The PDK used here is IHP SG13G2 with a modified .lib file: the timing, capacitance and power values were changed, while the .lef, .gds and wire RC files are unchanged. All results below are for the modified .lib, and differ from what the original PDK gives.

<file path="src/rtl/sips4_pkg.sv">
// Shared definitions for the SIPS4 ALU issue path: opcodes, condition codes,
// instruction field positions, flag indices and issue FSM encoding.
package sips4_pkg;

  localparam int unsigned OP_MSB      = 15;
  localparam int unsigned OP_LSB      = 12;
  localparam int unsigned RD_MSB      = 11;
  localparam int unsigned RD_LSB      = 10;
  localparam int unsigned RA_MSB      = 9;
  localparam int unsigned RA_LSB      = 8;
  localparam int unsigned USE_IMM_BIT = 7;
  localparam int unsigned COND_MSB    = 6;
  localparam int unsigned COND_LSB    = 4;
  localparam int unsigned IMM_MSB     = 3;
  localparam int unsigned IMM_LSB     = 0;
  localparam int unsigned RB_MSB      = 1;
  localparam int unsigned RB_LSB      = 0;

  localparam int unsigned FLAG_N = 3;
  localparam int unsigned FLAG_Z = 2;
  localparam int unsigned FLAG_V = 1;
  localparam int unsigned FLAG_C = 0;

  typedef enum logic [3:0] {
    OP_ADD = 4'h0,
    OP_SUB = 4'h1,
    OP_AND = 4'h2,
    OP_OR  = 4'h3,
    OP_XOR = 4'h4,
    OP_LSL = 4'h8,
    OP_LSR = 4'h9,
    OP_ASR = 4'hA
  } opcode_e;

  typedef enum logic [2:0] {
    COND_AL = 3'b000,
    COND_EQ = 3'b001,
    COND_NE = 3'b010,
    COND_MI = 3'b011,
    COND_CS = 3'b100,
    COND_VS = 3'b101,
    COND_CC = 3'b110,
    COND_NV = 3'b111
  } cond_e;

  typedef enum logic [1:0] {
    ST_IDLE = 2'd0,
    ST_EXEC = 2'd1,
    ST_RESP = 2'd2
  } state_e;

  function automatic logic op_legal(input logic [3:0] op);
    case (op)
      OP_ADD, OP_SUB, OP_AND, OP_OR, OP_XOR,
      OP_LSL, OP_LSR, OP_ASR: return 1'b1;
      default:                return 1'b0;
    endcase
  endfunction

  function automatic logic cond_true(input logic [2:0] cond, input logic [3:0] flags);
    case (cond)
      COND_AL: return 1'b1;
      COND_EQ: return flags[FLAG_Z];
      COND_NE: return !flags[FLAG_Z];
      COND_MI: return flags[FLAG_N];
      COND_CS: return flags[FLAG_C];
      COND_VS: return flags[FLAG_V];
      COND_CC: return !flags[FLAG_C];
      default: return 1'b0;
    endcase
  endfunction

endpackage

</file>
<file path="src/rtl/sips4_regfile.sv">
// 4 x 4-bit register file: two combinational read ports, one synchronous write port.
module sips4_regfile
  import sips4_pkg::*;
#(
  parameter logic [3:0] REG_RESET = 4'h0
) (
  input  logic       clk,
  input  logic       rst_n,
  input  logic       we,
  input  logic [1:0] waddr,
  input  logic [3:0] wdata,
  input  logic [1:0] raddr_a,
  output logic [3:0] rdata_a,
  input  logic [1:0] raddr_b,
  output logic [3:0] rdata_b
);

  logic [3:0] regs [4];

  always_ff @(posedge clk or negedge rst_n) begin
    if (!rst_n) begin
      for (int i = 0; i < 4; i++) regs[i] <= REG_RESET;
    end else if (we) begin
      regs[waddr] <= wdata;
    end
  end

  assign rdata_a = regs[raddr_a];
  assign rdata_b = regs[raddr_b];

endmodule

</file>
<file path="src/rtl/alu_issue_ctrl.sv">
// Issue controller between fetch and an external 4-bit ALU: accepts one
// instruction, executes it conditionally for one cycle, then holds the response.
module alu_issue_ctrl
  import sips4_pkg::*;
#(
  parameter logic [3:0] FLAGS_RESET = 4'b0000,
  parameter logic [3:0] REG_RESET   = 4'h0
) (
  input  logic        clk,
  input  logic        rst_n,
  input  logic        in_valid,
  output logic        in_ready,
  input  logic [15:0] in_instr,
  output logic [3:0]  alu_op,
  output logic [3:0]  alu_a,
  output logic [3:0]  alu_b,
  input  logic [3:0]  alu_result,
  input  logic [3:0]  alu_flags,
  output logic        out_valid,
  input  logic        out_ready,
  output logic [3:0]  out_data,
  output logic [3:0]  out_flags,
  output logic        out_skipped,
  output logic        out_illegal,
  output logic [3:0]  flags_q
);

  state_e      state;
  logic [15:0] instr_q;
  logic [3:0]  op_hold;
  logic [3:0]  a_hold;
  logic [3:0]  b_hold;

  logic [3:0]  op_field;
  logic [1:0]  rd_field;
  logic [1:0]  ra_field;
  logic [1:0]  rb_field;
  logic [2:0]  cond_field;
  logic [3:0]  imm_field;
  logic        use_imm;

  logic [3:0]  rdata_a;
  logic [3:0]  rdata_b;
  logic [3:0]  operand_b;
  logic        legal;
  logic        take;
  logic        we;

  assign op_field   = instr_q[OP_MSB:OP_LSB];
  assign rd_field   = instr_q[RD_MSB:RD_LSB];
  assign ra_field   = instr_q[RA_MSB:RA_LSB];
  assign rb_field   = instr_q[RB_MSB:RB_LSB];
  assign cond_field = instr_q[COND_MSB:COND_LSB];
  assign imm_field  = instr_q[IMM_MSB:IMM_LSB];
  assign use_imm    = instr_q[USE_IMM_BIT];

  assign operand_b = use_imm ? imm_field : rdata_b;
  assign legal     = op_legal(op_field);
  assign take      = cond_true(cond_field, flags_q);
  assign we        = (state == ST_EXEC) && legal && take;

  sips4_regfile #(
    .REG_RESET (REG_RESET)
  ) u_regfile (
    .clk     (clk),
    .rst_n   (rst_n),
    .we      (we),
    .waddr   (rd_field),
    .wdata   (alu_result),
    .raddr_a (ra_field),
    .rdata_a (rdata_a),
    .raddr_b (rb_field),
    .rdata_b (rdata_b)
  );

  // Outside EXEC the ALU inputs repeat the last issued operation instead of toggling.
  assign alu_op = (state == ST_EXEC) ? op_field  : op_hold;
  assign alu_a  = (state == ST_EXEC) ? rdata_a   : a_hold;
  assign alu_b  = (state == ST_EXEC) ? operand_b : b_hold;

  always_ff @(posedge clk or negedge rst_n) begin
    if (!rst_n) begin
      state       <= ST_IDLE;
      in_ready    <= 1'b1;
      instr_q     <= '0;
      op_hold     <= '0;
      a_hold      <= '0;
      b_hold      <= '0;
      out_valid   <= 1'b0;
      out_data    <= '0;
      out_flags   <= FLAGS_RESET;
      out_skipped <= 1'b0;
      out_illegal <= 1'b0;
      flags_q     <= FLAGS_RESET;
    end else begin
      case (state)
        ST_IDLE: begin
          if (in_valid) begin
            instr_q  <= in_instr;
            in_ready <= 1'b0;
            state    <= ST_EXEC;
          end
        end
        ST_EXEC: begin
          op_hold     <= op_field;
          a_hold      <= rdata_a;
          b_hold      <= operand_b;
          out_illegal <= !legal;
          out_skipped <= legal && !take;
          out_valid   <= 1'b1;
          state       <= ST_RESP;
          if (we) begin
            flags_q   <= alu_flags;
            out_flags <= alu_flags;
            out_data  <= alu_result;
          end else begin
            out_flags <= flags_q;
          end
        end
        ST_RESP: begin
          if (out_ready) begin
            out_valid <= 1'b0;
            in_ready  <= 1'b1;
            state     <= ST_IDLE;
          end
        end
        default: begin
          state    <= ST_IDLE;
          in_ready <= 1'b1;
        end
      endcase
    end
  end

endmodule

</file>
<file path="config.mk">
export PLATFORM = ihp-sg13g2
export DESIGN_NAME = alu_issue_ctrl
export DESIGN_NICKNAME = d
export VERILOG_FILES = /design/src/rtl/sips4_pkg.sv /design/src/rtl/sips4_regfile.sv /design/src/rtl/alu_issue_ctrl.sv
export SDC_FILE = /design/constraint.sdc
export NUM_CORES = 1
export LEC_CHECK = 0
export BUFFER_PORTS_ARGS = -buffer_cell sg13g2_buf_2
export CORE_MARGIN = 20
export CORE_UTILIZATION = 50
export CTS_CLUSTER_DIAMETER = 150
export DETAILED_ROUTE_END_ITERATION = 16
export HOLD_SLACK_MARGIN = 0.15
export LIB_FILES = /design/modified/sg13g2_stdcell_typ_1p20V_25C.lib
export PLACE_DENSITY = 0.78
export SYNTH_ARGS = -nofsm -noshare
export SYNTH_HDL_FRONTEND = slang
export SYNTH_SLANG_ARGS = --single-unit
</file>
<file path="constraint.sdc">
create_clock -name clk -period 1.5 [get_ports clk]
set_input_delay 0.3 -clock clk [delete_from_list [all_inputs] [get_ports clk]]
set_output_delay 0.3 -clock clk [all_outputs]
set_load 0.01 [all_outputs]
</file>
<file path="ihp-sg13g2_excerpts/config.mk">
# Excerpt of ihp-sg13g2/config.mk
# The design's config.mk overrides what is set with ?=.
export DONT_USE_CELLS += \
sg13g2_lgcp_1 \
sg13g2_sighold \
sg13g2_slgcp_1 \
sg13g2_dfrbp_2
export MIN_ROUTING_LAYER    ?= Metal2
export MAX_ROUTING_LAYER    ?= Metal5
</file>
<file path="ihp-sg13g2_excerpts/tech.lef">
# Excerpt of ihp-sg13g2/lef/sg13g2_tech.lef
LAYER Metal1
  TYPE ROUTING ;
  DIRECTION HORIZONTAL ;
  PITCH 0.42 ;
  WIDTH 0.16 ;
END Metal1
LAYER Metal2
  TYPE ROUTING ;
  DIRECTION VERTICAL ;
  PITCH 0.48 ;
  WIDTH 0.20 ;
END Metal2
LAYER Metal3
  TYPE ROUTING ;
  DIRECTION HORIZONTAL ;
  PITCH 0.42 ;
  WIDTH 0.20 ;
END Metal3
LAYER Metal4
  TYPE ROUTING ;
  DIRECTION VERTICAL ;
  PITCH 0.48 ;
  WIDTH 0.20 ;
END Metal4
LAYER Metal5
  TYPE ROUTING ;
  DIRECTION HORIZONTAL ;
  PITCH 0.42 ;
  WIDTH 0.20 ;
END Metal5
# Excerpt of ihp-sg13g2/lef/sg13g2_stdcell.lef
SITE CoreSite
  CLASS CORE ;
  SIZE 0.48 BY 3.78 ;
END CoreSite
</file>
<file path="ihp-sg13g2_excerpts/setRC.tcl">
# Excerpt of ihp-sg13g2/setRC.tcl
# kohm/um and pF/um, for estimates until the routed wires are extracted.
set_layer_rc -layer Metal2 -resistance 2.53519E-03 -capacitance 1.69121E-04
set_layer_rc -layer Metal3 -resistance 1.54329E-03 -capacitance 1.82832E-04
set_layer_rc -layer Metal4 -resistance 6.31424E-04 -capacitance 1.66454E-04
set_layer_rc -layer Metal5 -resistance 6.84051E-04 -capacitance 8.57431E-05
set_wire_rc -signal -resistance 2.07259E-03 -capacitance 1.73072E-04
set_wire_rc -clock -resistance 2.48603E-03 -capacitance 1.44812E-04
</file>
<file path="ihp-sg13g2_excerpts/modified/cells.lib">
/* modified .lib: these are not the original PDK's values */
/* An excerpt, not the whole library; the values are the modified ones that the flow read. It holds,
   for a selection of cell families, the type with the most total area after synthesis of the first
   run. Some cells of the worst setup path after layout of the first run are included. Delay tables
   are given for some arcs of that path, cut to the rows and columns near its slews and loads. Of an
   arc's conditions, only those that set its delay on the path are kept. The other tables are
   samples, cut to their first index points. Other cells, attributes and tables are omitted. */
/* /design/modified/sg13g2_stdcell_typ_1p20V_25C.lib (modified) */
library (sg13g2_stdcell_typ_1p20V_25C) {
  delay_model : table_lookup;
  capacitive_load_unit (1,pf);
  leakage_power_unit : "1pW";
  time_unit : "1ns";
  voltage_unit : "1V";
  nom_voltage : 1.2;
  power_lut_template (POWER_7x7ds1) {
    variable_1 : input_transition_time;
    variable_2 : total_output_net_capacitance;
  }
  lu_table_template (TIMING_DELAY_7x7ds1) {
    variable_1 : input_net_transition;
    variable_2 : total_output_net_capacitance;
  }
  power_lut_template (passive_POWER_7x1ds1) {
    variable_1 : input_transition_time;
  }
  cell (sg13g2_a21oi_1) {
    area : 9.072;
    cell_leakage_power : 66.3967;
    pin (Y) {
      direction : "output";
      function : "!((A1*A2)+B1)";
      timing () {
        related_pin : "A1";
        timing_sense : negative_unate;
        timing_type : combinational;
        cell_rise (TIMING_DELAY_7x7ds1) {
          index_1 ("0.0186, 0.0966");
          index_2 ("0.001, 0.0234, 0.039");
          values ( \
            "0.027677, 0.105435, 0.158554", \
            "0.0428622, 0.124586, 0.177955" \
          );
        }
      }
    }
    pin (A1) {
      direction : "input";
      capacitance : 0.00349615;
      rise_capacitance : 0.00346367;
      fall_capacitance : 0.00352863;
    }
    pin (A2) {
      direction : "input";
      capacitance : 0.00353741;
      rise_capacitance : 0.00359115;
      fall_capacitance : 0.00348367;
    }
    pin (B1) {
      direction : "input";
      capacitance : 0.00333882;
      rise_capacitance : 0.00342061;
      fall_capacitance : 0.00325704;
    }
  }
  cell (sg13g2_buf_1) {
    area : 7.2576;
    cell_leakage_power : 76.1187;
    pin (X) {
      direction : "output";
      function : "A";
      timing () {
        related_pin : "A";
        timing_sense : positive_unate;
        timing_type : combinational;
        cell_rise (TIMING_DELAY_7x7ds1) {
          index_1 ("0.0186, 0.0966, 0.174, 0.3294");
          index_2 ("0.0234, 0.039, 0.0648, 0.108");
          values ( \
            "0.0784142, 0.108046, 0.156957, 0.238659", \
            "0.101475, 0.131155, 0.179989, 0.261816", \
            "0.11613, 0.145753, 0.19467, 0.276387", \
            "0.137839, 0.167406, 0.216102, 0.297724" \
          );
        }
      }
    }
    pin (A) {
      direction : "input";
      capacitance : 0.00262553;
      rise_capacitance : 0.00265957;
      fall_capacitance : 0.0025915;
    }
  }
  cell (sg13g2_dfrbpq_1) {
    area : 48.9888;
    cell_leakage_power : 260.363;
    pin (Q) {
      direction : "output";
      function : "IQ";
      timing () {
        related_pin : "CLK";
        timing_sense : non_unate;
        timing_type : rising_edge;
        cell_rise (TIMING_DELAY_7x7ds1) {
          index_1 ("0.0186, 0.0966");
          index_2 ("0.001, 0.0234, 0.039, 0.0648");
          values ( \
            "0.143807, 0.203832, 0.243682, 0.309803", \
            "0.178372, 0.238926, 0.278883, 0.344674" \
          );
        }
      }
    }
    pin (CLK) {
      direction : "input";
      capacitance : 0.00240962;
      rise_capacitance : 0.00258333;
      fall_capacitance : 0.00220696;
      internal_power () {
        rise_power (passive_POWER_7x1ds1) {
          index_1 ("0.0186, 0.0966, 0.174");
          values ( \
            "0.010384, 0.0100209, 0.0100457" \
          );
        }
      }
    }
    pin (D) {
      direction : "input";
      capacitance : 0.00123507;
      rise_capacitance : 0.00122629;
      fall_capacitance : 0.00124386;
    }
    pin (RESET_B) {
      direction : "input";
      capacitance : 0.00442539;
      rise_capacitance : 0.00443403;
      fall_capacitance : 0.00441819;
    }
    ff (IQ,IQN) {
      clear : "RESET_B'";
      clocked_on : "CLK";
      next_state : "D";
    }
  }
  cell (sg13g2_inv_1) {
    area : 5.4432;
    cell_leakage_power : 42.2121;
    pin (Y) {
      direction : "output";
      function : "!(A)";
      timing () {
        related_pin : "A";
        timing_sense : negative_unate;
        timing_type : combinational;
        cell_rise (TIMING_DELAY_7x7ds1) {
          index_1 ("0.0186, 0.0966, 0.174");
          index_2 ("0.001, 0.0234");
          values ( \
            "0.013984, 0.0577299", \
            "0.0270867, 0.0866177", \
            "0.0336323, 0.1095" \
          );
        }
      }
    }
    pin (A) {
      direction : "input";
      capacitance : 0.00375636;
      rise_capacitance : 0.00382415;
      fall_capacitance : 0.00368858;
    }
  }
  cell (sg13g2_mux2_1) {
    area : 18.144;
    cell_leakage_power : 103.462;
    pin (X) {
      direction : "output";
      function : "(!S*A0)+(S*A1)";
      timing () {
        related_pin : "A0";
        timing_sense : positive_unate;
        timing_type : combinational;
        cell_rise (TIMING_DELAY_7x7ds1) {
          index_1 ("0.0186, 0.0966, 0.174");
          index_2 ("0.001, 0.0234, 0.039");
          values ( \
            "0.0699862, 0.132546, 0.171869", \
            "0.101446, 0.1643, 0.203709", \
            "0.122854, 0.1865, 0.226035" \
          );
        }
      }
      internal_power () {
        related_pin : "S";
        rise_power (POWER_7x7ds1) {
          index_1 ("0.0186, 0.0966, 0.174");
          index_2 ("0.001, 0.0234, 0.039");
          values ( \
            "0.00707988, 0.00737675, 0.0073982", \
            "0.00700864, 0.00729045, 0.007336", \
            "0.0069843, 0.00721089, 0.00725894" \
          );
        }
      }
    }
    pin (A0) {
      direction : "input";
      capacitance : 0.00344788;
      rise_capacitance : 0.00350053;
      fall_capacitance : 0.00339522;
    }
    pin (A1) {
      direction : "input";
      capacitance : 0.00357692;
      rise_capacitance : 0.00362936;
      fall_capacitance : 0.00352448;
    }
    pin (S) {
      direction : "input";
      capacitance : 0.00626238;
      rise_capacitance : 0.00631977;
      fall_capacitance : 0.006205;
    }
  }
  cell (sg13g2_nand2_1) {
    area : 7.2576;
    cell_leakage_power : 55.247;
    pin (Y) {
      direction : "output";
      function : "!(A*B)";
    }
    pin (A) {
      direction : "input";
      capacitance : 0.00320338;
      rise_capacitance : 0.00324968;
      fall_capacitance : 0.00315708;
    }
    pin (B) {
      direction : "input";
      capacitance : 0.00330571;
      rise_capacitance : 0.00343659;
      fall_capacitance : 0.00317482;
    }
  }
  cell (sg13g2_nand2b_1) {
    area : 9.072;
    pin (Y) {
      direction : "output";
      function : "!(!A_N*B)";
      timing () {
        related_pin : "A_N";
        timing_sense : positive_unate;
        timing_type : combinational;
        cell_rise (TIMING_DELAY_7x7ds1) {
          index_1 ("0.0966, 0.174");
          index_2 ("0.001, 0.0234");
          values ( \
            "0.0820235, 0.145426", \
            "0.102216, 0.166198" \
          );
        }
      }
    }
    pin (A_N) {
      direction : "input";
      capacitance : 0.00248882;
      rise_capacitance : 0.00252203;
      fall_capacitance : 0.00245561;
    }
    pin (B) {
      direction : "input";
      capacitance : 0.00335816;
      rise_capacitance : 0.00348952;
      fall_capacitance : 0.00322681;
    }
  }
  cell (sg13g2_nor4_2) {
    area : 21.7728;
    cell_leakage_power : 93.7814;
    pin (Y) {
      direction : "output";
      function : "!(A+B+C+D)";
      timing () {
        related_pin : "A";
        timing_sense : negative_unate;
        timing_type : combinational;
        cell_rise (TIMING_DELAY_7x7ds1) {
          index_1 ("0.0186, 0.0966, 0.174");
          index_2 ("0.001, 0.0468");
          values ( \
            "0.118988, 0.413142", \
            "0.146226, 0.440968", \
            "0.164046, 0.46187" \
          );
        }
      }
      internal_power () {
        related_pin : "D";
        rise_power (POWER_7x7ds1) {
          index_1 ("0.0186, 0.0966, 0.174");
          index_2 ("0.001, 0.0468, 0.078");
          values ( \
            "0.00515956, 0.00560972, 0.00559877", \
            "0.00493563, 0.00527399, 0.00532971", \
            "0.00512216, 0.00517622, 0.00522598" \
          );
        }
      }
    }
    pin (A) {
      direction : "input";
      capacitance : 0.00754413;
      rise_capacitance : 0.00745698;
      fall_capacitance : 0.00763127;
    }
    pin (B) {
      direction : "input";
      capacitance : 0.00748948;
      rise_capacitance : 0.00746675;
      fall_capacitance : 0.0075122;
    }
    pin (C) {
      direction : "input";
      capacitance : 0.0074304;
      rise_capacitance : 0.0074672;
      fall_capacitance : 0.0073936;
    }
    pin (D) {
      direction : "input";
      capacitance : 0.0072495;
      rise_capacitance : 0.00749147;
      fall_capacitance : 0.00700753;
    }
  }
  cell (sg13g2_o21ai_1) {
    area : 9.072;
    cell_leakage_power : 89.9144;
    pin (Y) {
      direction : "output";
      function : "!((A1+A2)*B1)";
      timing () {
        related_pin : "B1";
        timing_sense : negative_unate;
        timing_type : combinational;
        when : "(!A1 * A2)";
        cell_rise (TIMING_DELAY_7x7ds1) {
          index_1 ("0.0186, 0.0966, 0.174");
          index_2 ("0.001, 0.0234");
          values ( \
            "0.0280461, 0.111133", \
            "0.0534914, 0.157564", \
            "0.0668882, 0.196292" \
          );
        }
      }
    }
    pin (A1) {
      direction : "input";
      capacitance : 0.00421444;
      rise_capacitance : 0.00433023;
      fall_capacitance : 0.00409865;
    }
    pin (A2) {
      direction : "input";
      capacitance : 0.00417575;
      rise_capacitance : 0.00440942;
      fall_capacitance : 0.00394207;
    }
    pin (B1) {
      direction : "input";
      capacitance : 0.00401204;
      rise_capacitance : 0.00412453;
      fall_capacitance : 0.00389955;
    }
  }
  cell (sg13g2_or3_1) {
    area : 12.7008;
    cell_leakage_power : 48.7692;
    pin (X) {
      direction : "output";
      function : "(A+B+C)";
      timing () {
        related_pin : "A";
        timing_sense : positive_unate;
        timing_type : combinational;
        cell_rise (TIMING_DELAY_7x7ds1) {
          index_1 ("0.0186, 0.0966");
          index_2 ("0.001, 0.0234");
          values ( \
            "0.0387338, 0.0793182", \
            "0.0632652, 0.104086" \
          );
        }
      }
    }
    pin (A) {
      direction : "input";
      capacitance : 0.00290554;
      rise_capacitance : 0.00291739;
      fall_capacitance : 0.0028937;
    }
    pin (B) {
      direction : "input";
      capacitance : 0.00283095;
      rise_capacitance : 0.00287211;
      fall_capacitance : 0.00278979;
    }
    pin (C) {
      direction : "input";
      capacitance : 0.00269145;
      rise_capacitance : 0.00279932;
      fall_capacitance : 0.00258359;
    }
  }
}
</file>
The following results are with the modified .lib, not the original.
Yosys cells after proc, flatten, opt, wreduce, memory -nomap -nowiden

Memories as Yosys holds them, arrays and structs flattened.
Index checks and enable logic that the tools add are counted.

Reduce and logical (&&, ||, !) cells: 16
Muxes and demuxes: 22
Bitwise operators: 4
Order comparisons: 4
Equality and inequality tests: 10

Operator list:

| operator           | count |
|---|---|
| $mux 4             | 9 |
| $bmux 4 s2         | 2 |
| $bwmux 16          | 1 |
| $eq 3x3->1 const B | 3 |
| $ge 3x3->1 const B | 3 |
| $not 2->3          | 3 |
| $demux 4 s2        | 1 |
| $reduce_and 2->1   | 4 |
| $pmux 1 s7         | 1 |
| $eq 3x2->1 const B | 2 |
| $pmux 2 s3         | 1 |
| $logic_and 1x1->1  | 4 |
| $logic_not 1->1    | 4 |
| $mux 2             | 2 |
| $ne 2x2->1 const B | 2 |
| $eq 3x1->1 const B | 1 |
| $logic_not 3->1    | 1 |
| $lt 3x1->1 const B | 1 |
| $mux 1             | 3 |
| $pmux 1 s3         | 1 |
| $reduce_and 3->1   | 1 |
| $eq 2x1->1 const B | 1 |
| $eq 2x2->1 const B | 1 |
| $logic_not 2->1    | 1 |
| other kinds (3)    | 3 |

ROM bits: 16
Flip-flop bits (word level): 58
Input port bits: 28
Memories kept: 1

Memories:

| name            | depth | bits a word | read ports | clocked after memory_dff | wr ports | RTL line        | source |
|---|---|---|---|---|---|---|---|
| (no name shown) | 16    | 1           | 1          | 0                        | 0        | sips4_pkg.sv:53 | `case (op)` |

Logic depth before layout (Yosys ltp)

Gate-level depths: netlist of the first run.

Word-level depth: 6
Gate-level depth with buffers: 6
Mapped depth without buffers: 5

Cells and area by module

Synthesis of the first run repeated with hierarchy kept, for this count alone.

Cells, all modules: 182
Area, all modules: 4668.4 um^2

By module, submodules not included:

| module         | sequential area each (um^2) | cells an instance | instances | area an instance (um^2) |
|---|---|---|---|---|
| alu_issue_ctrl | 2057.5                      | 134               | 1         | 3206.0 |
| sips4_regfile  | 783.8                       | 48                | 1         | 1462.4 |

Worst setup path after synthesis of the first run

OpenSTA, ideal clock, no wires.

Kind: flip-flop to flip-flop
Start point: register state[0]
End point: register u_regfile.regs[0] (netlist bit)
Slack: 0.309 ns
Cell stages (with the launch flop): 6
Arrival time: 1.080 ns
Data required time: 1.389 ns
Setup time: 0.111 ns
Cells stage by stage: dfrbpq_1 > nor2b_2 > a22oi_1 > buf_1 > nor4_2 > mux2_1

Longest elaborated chain between the ends: 3

Ends and longest elaborated chain:

| what                            | RTL line              | source |
|---|---|---|
| start, declared                 | alu_issue_ctrl.sv:28  | `state_e state;` |
| start signal, assigned          | alu_issue_ctrl.sv:83  | `state <= ST_IDLE;` |
| start signal, assigned          | alu_issue_ctrl.sv:101 | `state <= ST_EXEC;` |
| start signal, assigned          | alu_issue_ctrl.sv:111 | `state <= ST_RESP;` |
| $eq 2x1->1                      | alu_issue_ctrl.sv:60  | `assign we = (state == ST_EXEC) && legal && take;` |
| $logic_and 1x1->1 (2 in series) | alu_issue_ctrl.sv:60  |  |
| end signal, assigned by index   | sips4_regfile.sv:24   | `regs[waddr] <= wdata;` |
| end, declared                   | sips4_regfile.sv:18   | `logic [3:0] regs [4];` |

No other way between the ends.
A chain may end at the register's enable or synchronous reset.

Worst setup path in the final report of the first run

Start point: register state[1]
End point: output alu_b[0]

Longest elaborated chain between the ends: 2

Ends and longest elaborated chain:

| what          | RTL line             | source |
|---|---|---|
| $eq 2x1->1    | alu_issue_ctrl.sv:79 | `assign alu_b = (state == ST_EXEC) ? operand_b : b_hold;` |
| $mux 4        | n/a                  |  |
| end, declared | alu_issue_ctrl.sv:16 | `output logic [3:0] alu_b,` |

No other way between the ends.

Use of the excerpt's cells after synthesis of the first run

Instances and area:

| cell type        | count | area of all instances (um^2) |
|---|---|---|
| dfrbpq_1         | 58    | 2841.4 |
| mux2_1           | 48    | 870.9 |
| nor4_2           | 5     | 108.9 |
| o21ai_1          | 10    | 90.7 |
| buf_1            | 12    | 87.1 |
| a21oi_1          | 8     | 72.6 |
| nand2_1          | 8     | 58.1 |
| inv_1            | 7     | 38.1 |
| nand2b_1         | 3     | 27.2 |
| or3_1            | 1     | 12.7 |
| other types (11) | 28    | 459.0 |
| all cells        | 188   | 4666.6 |

Cell delays on the worst setup path of the routed design of the first run

Extracted parasitics: loads include the wires, and delays are computed at the effective capacitance, not at the whole load.

Kind: flip-flop to output port
Clock arrival at the launching flip-flop: 0.2239 ns

Arcs:

| cell type | pins     | edge in and out | input wire delay (ns) | input slew (ns) | load (pF) | arc delay (ns) |
|---|---|---|---|---|---|---|
| dfrbpq_1  | CLK to Q | rise to rise    | 0.0000                | 0.0186          | 0.0365    | 0.2371 |
| nand2b_1  | A_N to Y | rise to rise    | 0.0004                | 0.1409          | 0.0096    | 0.1182 |
| buf_1     | A to X   | rise to rise    | 0.0001                | 0.0599          | 0.0442    | 0.1294 |
| buf_1     | A to X   | rise to rise    | 0.0006                | 0.1257          | 0.0431    | 0.1438 |
| nand2_1   | B to Y   | rise to fall    | 0.0008                | 0.1228          | 0.0055    | 0.0832 |
| o21ai_1   | B1 to Y  | fall to rise    | 0.0000                | 0.0505          | 0.0095    | 0.0732 |
| buf_2     | A to X   | rise to rise    | 0.0001                | 0.1370          | 0.0129    | 0.0848 |

Arrival time: 1.0958 ns
Data required time: 1.2000 ns
Slack: 0.1042 ns

The following results are with the modified .lib, not the original.
==> results of run 1 <==
[Yosys cell counts]
cell,instances,area share
a21o_1,4,0.011
a21oi_1,8,0.016
a21oi_2,1,0.0031
a22oi_1,2,0.0046
buf_1,12,0.019
dfrbpq_1,58,0.61
inv_1,7,0.0082
mux2_1,48,0.19
mux4_1,6,0.049
nand2_1,8,0.012
nand2b_1,3,0.0058
nand3b_1,2,0.0054
nor2_1,3,0.0047
nor2_2,1,0.0023
nor2b_1,4,0.0078
nor2b_2,1,0.0027
nor3_1,3,0.0058
nor4_2,5,0.023
o21ai_1,10,0.019
or2_1,1,0.0019
or3_1,1,0.0027
[cell type report]
type / instances / area (sq um) / share of cell area
clock buffer: 23 / 435 / 0.0770
inverter: 7 / 38.1 / 0.00674
timing repair buffer: 74 / 639 / 0.113
multi-input combinational: 111 / 1700 / 0.301
sequential: 58 / 2840 / 0.503
[routing by layer]
metal / part of all wire / track usage / routed length, um / up-vias
Metal1: - / - / - / 892
Metal3: 0.49 / 0.108 / 3900 / 12
Metal4: 0.0069 / 0 / 55 / 0
Metal2: 0.51 / 0.148 / 4040 / 761
Metal5: 0 / 0 / 0 / -
[placed cells by master (no fill, tap or decap), types with 2 or more instances in the layout]
cell type   n
nor2b_1     4
buf_8      16
nor2_1      3
nor3_1      3
nand2b_1    3
nor4_2      5
o21ai_1    10
buf_2      56
a22oi_1     2
nand3b_1    2
mux4_1      6
buf_1      24
inv_1       7
nand2_1     8
dfrbpq_1   58
a21oi_1     8
a21o_1      4
mux2_1     48
[how the worst min path moves through the flow]
stage                  endpoint
finish              instr_q[11]
floorplan              in_ready
CTS                 instr_q[11]
global placement      b_hold[1]
global route        instr_q[11]
detailed placement    b_hold[1]
[through the flow]
stage	total power, mW	hold slack, ns	cells
after floorplan	4.31	0.237	188
after global placement	4.85	0.242	250
after detailed placement	4.92	0.245	250
after CTS	6.17	0.207	273
after global routing	6.41	0.206	273
final	6.12	0.216	273
[state kept, by name, summed over array words and instances (netlist names)]
name            count
out_skipped         1
in_ready            1
op_hold             4
out_valid           1
b_hold              4
out_data            4
flags_q             4
instr_q            16
out_illegal         1
state               2
a_hold              4
u_regfile.regs     16
[worst min-delay path: stages]
cell     delay (ns)
buf_2          0.04
nand2_1        0.03
o21ai_1        0.04
[power groups by stage]
stage | logic [mW] | clock network [mW] | registers (mW)
after floorplan | 1.10 | 0 | 3.21
after global placement | 1.51 | 0 | 3.35
after detailed placement | 1.55 | 0 | 3.38
after CTS | 1.56 | 1.24 | 3.37
after global routing | 1.66 | 1.31 | 3.44
final | 1.54 | 1.22 | 3.36
[logic make-up (layout without fill, tap and decap cells)]
| logic type | Yosys count | after routing | share of synthesized area |
|---|---|---|---|
| flops | 58 | 58 | 0.609 |
| mux | 54 | 54 | 0.236 |
| simple gates | 32 | 32 | 0.0750 |
| compound gates | 25 | 25 | 0.0536 |
| buf+inv | 19 | 104 | 0.0268 |
==> summary.txt, run 1 <==
Worst setup path
  • Reg2Reg Setup Slack: 0.23 ns
  • Peak fanout along the critical path: 8
  • Sum of buffers and inverters on the critical path: 3
  • Data arrival, critical path: 1.10 ns
  • CP peak stage delay: 0.24 ns
  • Delay-heaviest family, CP: buffers and inverters
  • CP endpoint kind: primary output
  • CP Depth: 6
  • WS Path Type: register to primary output
  • Slowest-stage cell, CP: dfrbpq_1
  • Crit path cell chain: nand2b_1, buf_1, buf_1, nand2_1, o21ai_1, buf_2
  • Crit start category: register
  • Worst setup startpoint: state[1]
  • Worst R2R Start: state[1]
  • Worst reg-to-reg path cell count: 5
  • Req. time, crit path: 1.20 ns
  • FF-to-FF End: u_regfile.regs[14]
  • CP endpoint: alu_b[0]
  • Most Frequent Cell on Critical Path: buf_1

Timing
  • Max_slew headroom: 0.864
  • RSZ-0062 raised after global routing: no
  • Min cycle time layout: 1.40 ns
  • Final hold violations: 0
  • Final setup violation count: 0
  • Fmax: 0.716 GHz
  • Post-route clock period utilization: 0.931
  • Worst-Margin Slew: 0.341 ns
  • Max-fanout violation count: 1
  • Final setup margin: 0.104 ns
  • Setup TNS: 0 ns
  • Setup Skew: 0.00382 ns
  • Final Max Slew Viols: 0

Die
  • Die width: 137 um
  • Std cell rows: 24
  • Die Footprint: 18700 sq um
  • Starting Density: 0.536
  • Core area: 8710 sq um
  • # Taps: 0
  • Die height: 137 um
  • IO Pins: 56

Placement
  • Pre-CTS setup slack: 0.232 ns
  • Port Buffers: 55
  • DP Area: 5220 sq um
  • Gpl congestion: 0.565
  • HPWL after DPL: 6110 um

Drt
  • Drt total wl: 8000 um
  • Wire per inst: 29.3 um
  • DRT iter0 DRCs: 61
  • Vias per cell: 6.10
  • TritonRoute pass-1 iters: 4
  • DRT antenna net count: 0
  • Via count: 1665
  • # DRC: 0

Clock tree
  • Clock tree buffer depth: 2
  • Hold buffers post-CTS: 0
  • TritonCTS clock tree: done
  • Num Clock Sinks: 58
  • CTS H-Tree Depth: 4
  • Setup Buffers After CTS: 0
  • # resized after CTS: 0
  • Clk Latency, worst-skew pair: 0.23 ns
  • Clock transition at path regs: 0.02 ns
  • TritonCTS Buffers: 17
  • Clk root buf: buf_4

Layout
  • Fill cell count: 427
  • Area grow syn2layout: 21.2%
  • Post-Layout Inst Area: 5650 sq um
  • Share of layout cells above drive strength 1: 0.297
  • N_diodes: 0
  • Fin util: 0.649
  • Final net count: 297

Pwr
  • Sw Share: 0.263
  • Share of power burned in registers: 0.549
  • IR drop worst, VDD: 11.2 mV
  • Psw: 1.61 mW
  • P_int: 4.50 mW
  • Clk network pwr share: 0.200
  • Pwr per Cell Area: 1080 nW/um^2
  • Logic pwr share: 0.251
  • Cell leakage power: 117 nW

Global route
  • First-pass GRT wire length: 12200 um
  • Grt ovf: 0
  • Vias in the first global route: 1894
  • Gr usage total: 0.0632
  • Largest net degree at the start of global routing: 17
  • Initial antenna violation count: 0

Status
  • Failing checks: max-fanout violations
  • Outcome: finished with violations

Logic synthesis
  • Syn Inst Count: 188
  • Mapped cell area: 4670 sq um
  • Synth warn: 1
  • Syn avg cell area: 24.8 sq um
  • FF+latch count, synth: 58
  • Distinct cell type count of the synthesized netlist: 21
  • Post-synthesis net count: 216
  • Sequential area share after synthesis: 0.609

Hold path
  • Worst Hold Depth: 3
  • Worst Hold Class: input port to register
  • Hold Startpoint: in_instr[11]

Job
  • Max_cap viols: 0
(Power assumes the default switching activity.)
==> run 2, diff against run 1 <==
- CTS_CLUSTER_DIAMETER: 150 -> 100
- MAX_ROUTING_LAYER: default -> Metal4
The following results are with the modified .lib, not the original.
==> run 2 against run 1 <==
Effect of this change: the run still ends with max-fanout violations unresolved; critical path depth unchanged; global-route usage is 2.4 points higher; sequential share of layout area did not move; non-clock buffer count stayed put; largest power group unchanged.
==> summary.txt, run 2 (synthesis gave the netlist of run 1 again) <==
Clock tree
  • TritonCTS clock tree: done
  • Clock transition at path regs: 0.02 ns (about the same)
  • CTS H-Tree Depth: 4 (unchanged)
  • Clk Latency, worst-skew pair: 0.23 ns (about the same)
  • Clock tree buffer depth: 2 (unchanged)
  • # resized after CTS: 0 (unchanged)
  • Clk root buf: buf_4
  • Hold buffers post-CTS: 0 (unchanged)
  • TritonCTS Buffers: 17 (unchanged)
  • Num Clock Sinks: 58 (unchanged)
  • Setup Buffers After CTS: 0 (unchanged)

Worst setup path
  • Req. time, crit path: 1.20 ns (about the same)
  • Data arrival, critical path: 1.09 ns (about the same)
  • CP endpoint kind: primary output
  • WS Path Type: register to primary output
  • Crit start category: register
  • Peak fanout along the critical path: 8 (unchanged)

Pwr
  • Psw: 1.61 mW (about the same)
  • Clk network pwr share: 0.200 (about the same)
  • IR drop worst, VDD: 11.2 mV (+0.17%)
  • Cell leakage power: 117 nW (unchanged)
  • Share of power burned in registers: 0.549 (about the same)
  • P_int: 4.50 mW (about the same)
  • Logic pwr share: 0.251 (about the same)
  • Pwr per Cell Area: 1080 nW/um^2 (about the same)
  • Sw Share: 0.263 (about the same)

Drt
  • Metal3 routed WL: 3920 um (+0.33%)
  • DRT iter0 DRCs: 42 (-31%)
  • Vias per cell: 5.99 (-1.8%)
  • TritonRoute pass-1 iters: 4 (unchanged)
  • Metal4 wire len: 20 um (-64%)
  • DRT antenna net count: 0 (unchanged)
  • Wire per inst: 29.3 um (-0.11%)
  • Drt total wl: 7990 um (-0.11%)
  • Metal2 wire length: 4060 um (+0.32%)
  • Via count: 1635 (-1.8%)
  • # DRC: 0 (unchanged)

Hold path
  • Worst Hold Class: input port to register

Timing
  • Final hold violations: 0 (unchanged)
  • RSZ-0062 raised after global routing: no
  • Worst Hold Margin: 0.215 ns (-0.00104 ns)
  • Fmax: 0.719 GHz (+0.32%)
  • Worst-Margin Slew: 0.341 ns (-0.000576 ns)
  • Final setup violation count: 0 (unchanged)
  • Min cycle time layout: 1.39 ns (-0.00439 ns)
  • Final Max Slew Viols: 0 (unchanged)
  • Setup TNS: 0 ns (unchanged)
  • Setup Skew: 0.00333 ns (-0.000489 ns)
  • Max_slew headroom: 0.864 (about the same)
  • Max-fanout violation count: 1 (unchanged)
  • Post-route clock period utilization: 0.928 (-0.00293)

Layout
  • Most frequent cells in the layout: 58 x dfrbpq_1, 56 x buf_2, 48 x mux2_1
  • Post-Layout Inst Area: 5650 sq um (unchanged)
  • Final net count: 297 (unchanged)
  • Area grow syn2layout: 21.2% (unchanged)
  • Most common cell after layout, fill and taps aside: dfrbpq_1
  • N_diodes: 0 (unchanged)
  • Share of layout cells above drive strength 1: 0.297 (unchanged)
  • Top Registers: instr_q (16), u_regfile.regs (16)
  • Fill cell count: 427 (unchanged)

Die
  • Die Footprint: 18700 sq um (unchanged)
  • Die height: 137 um (unchanged)
  • # Taps: 0 (unchanged)
  • Std cell rows: 24 (unchanged)
  • Starting Density: 0.536 (unchanged)
  • IO Pins: 56 (unchanged)
  • Die width: 137 um (unchanged)
  • Core area: 8710 sq um (unchanged)

Global route
  • First-pass GRT wire length: 12300 um (+0.24%)
  • Largest net degree at the start of global routing: 17 (unchanged)
  • Initial antenna violation count: 0 (unchanged)
  • Vias in the first global route: 1909 (+0.79%)
  • Grt ovf: 0 (unchanged)
  • Gr usage total: 0.0875 (+0.0244)

Placement
  • Gpl congestion: 0.706 (+25%)
  • Port Buffers: 55 (unchanged)
  • DP Area: 5220 sq um (unchanged)
  • HPWL after DPL: 6110 um (unchanged)

Job
  • Max_cap viols: 0 (unchanged)

Status
  • Failing checks: max-fanout violations
  • Outcome: finished with violations
run 2: cell counts in the layout (fill, tap and decap cells not counted):
No cell type changed its count.
run 2: final timing paths:
kind                         startpoint                 end  slack (ns)  cells past startpoint
min reg2reg                   b_hold[1]           b_hold[1]        0.25                      1
max reg2reg                    state[1]  u_regfile.regs[14]        0.23                      5
max                            state[1]            alu_b[0]        0.11                      6
max in group asynchronous         rst_n           b_hold[0]        0.92                      3
min in group asynchronous         rst_n          instr_q[5]        0.24                      1
min                        in_instr[11]         instr_q[11]        0.22                      3
run 2: critical path: stages, from the launching register on:
cell and delay, ns:
dfrbpq_1 0.24, nand2b_1 0.12, buf_1 0.13, buf_1 0.14, nand2_1 0.08, o21ai_1 0.08, buf_2 0.09
run 2: through the flow:
stage | util | power, mW | instances | worst slack, ns
3_5_place_dp | 0.599 | 4.92 | 250 | 0.232
5_1_grt | 0.649 | 6.41 | 273 | 0.0294
3_3_place_gp | 0.599 | 4.85 | 250 | 0.307
4_1_cts | 0.649 | 6.17 | 273 | 0.0967
2_1_floorplan | - | 4.31 | 188 | 0.309
6_report | 0.649 | 6.12 | 273 | 0.109
run 2: power by group through the flow:
| stage | combinational [mW] | clock [mW] | sequential, mW |
|---|---|---|---|
| 3_3_place_gp | 1.51 | 0 | 3.35 |
| 4_1_cts | 1.56 | 1.24 | 3.37 |
| 6_report | 1.54 | 1.22 | 3.36 |
| 3_5_place_dp | 1.55 | 0 | 3.38 |
| 2_1_floorplan | 1.10 | 0 | 3.21 |
| 5_1_grt | 1.66 | 1.31 | 3.44 |
run 2: final cells by class:
type / count / area (sq um) / share of cell area
clock buffer: 23 / 435 / 0.0770
inverter: 7 / 38.1 / 0.00674
multi-input combinational: 111 / 1700 / 0.301
sequential: 58 / 2840 / 0.503
timing repair buffer: 74 / 639 / 0.113
run 2: per-layer routing:
| layer | vias to the layer above | track usage | part of all wire |
|---|---|---|---|
| Metal1 | 891 | - | - |
| Metal4 | 0 | 0 | 0.0025 |
| Metal5 | - | - | 0 |
| Metal3 | 9 | 0.112 | 0.49 |
| Metal2 | 735 | 0.143 | 0.51 |
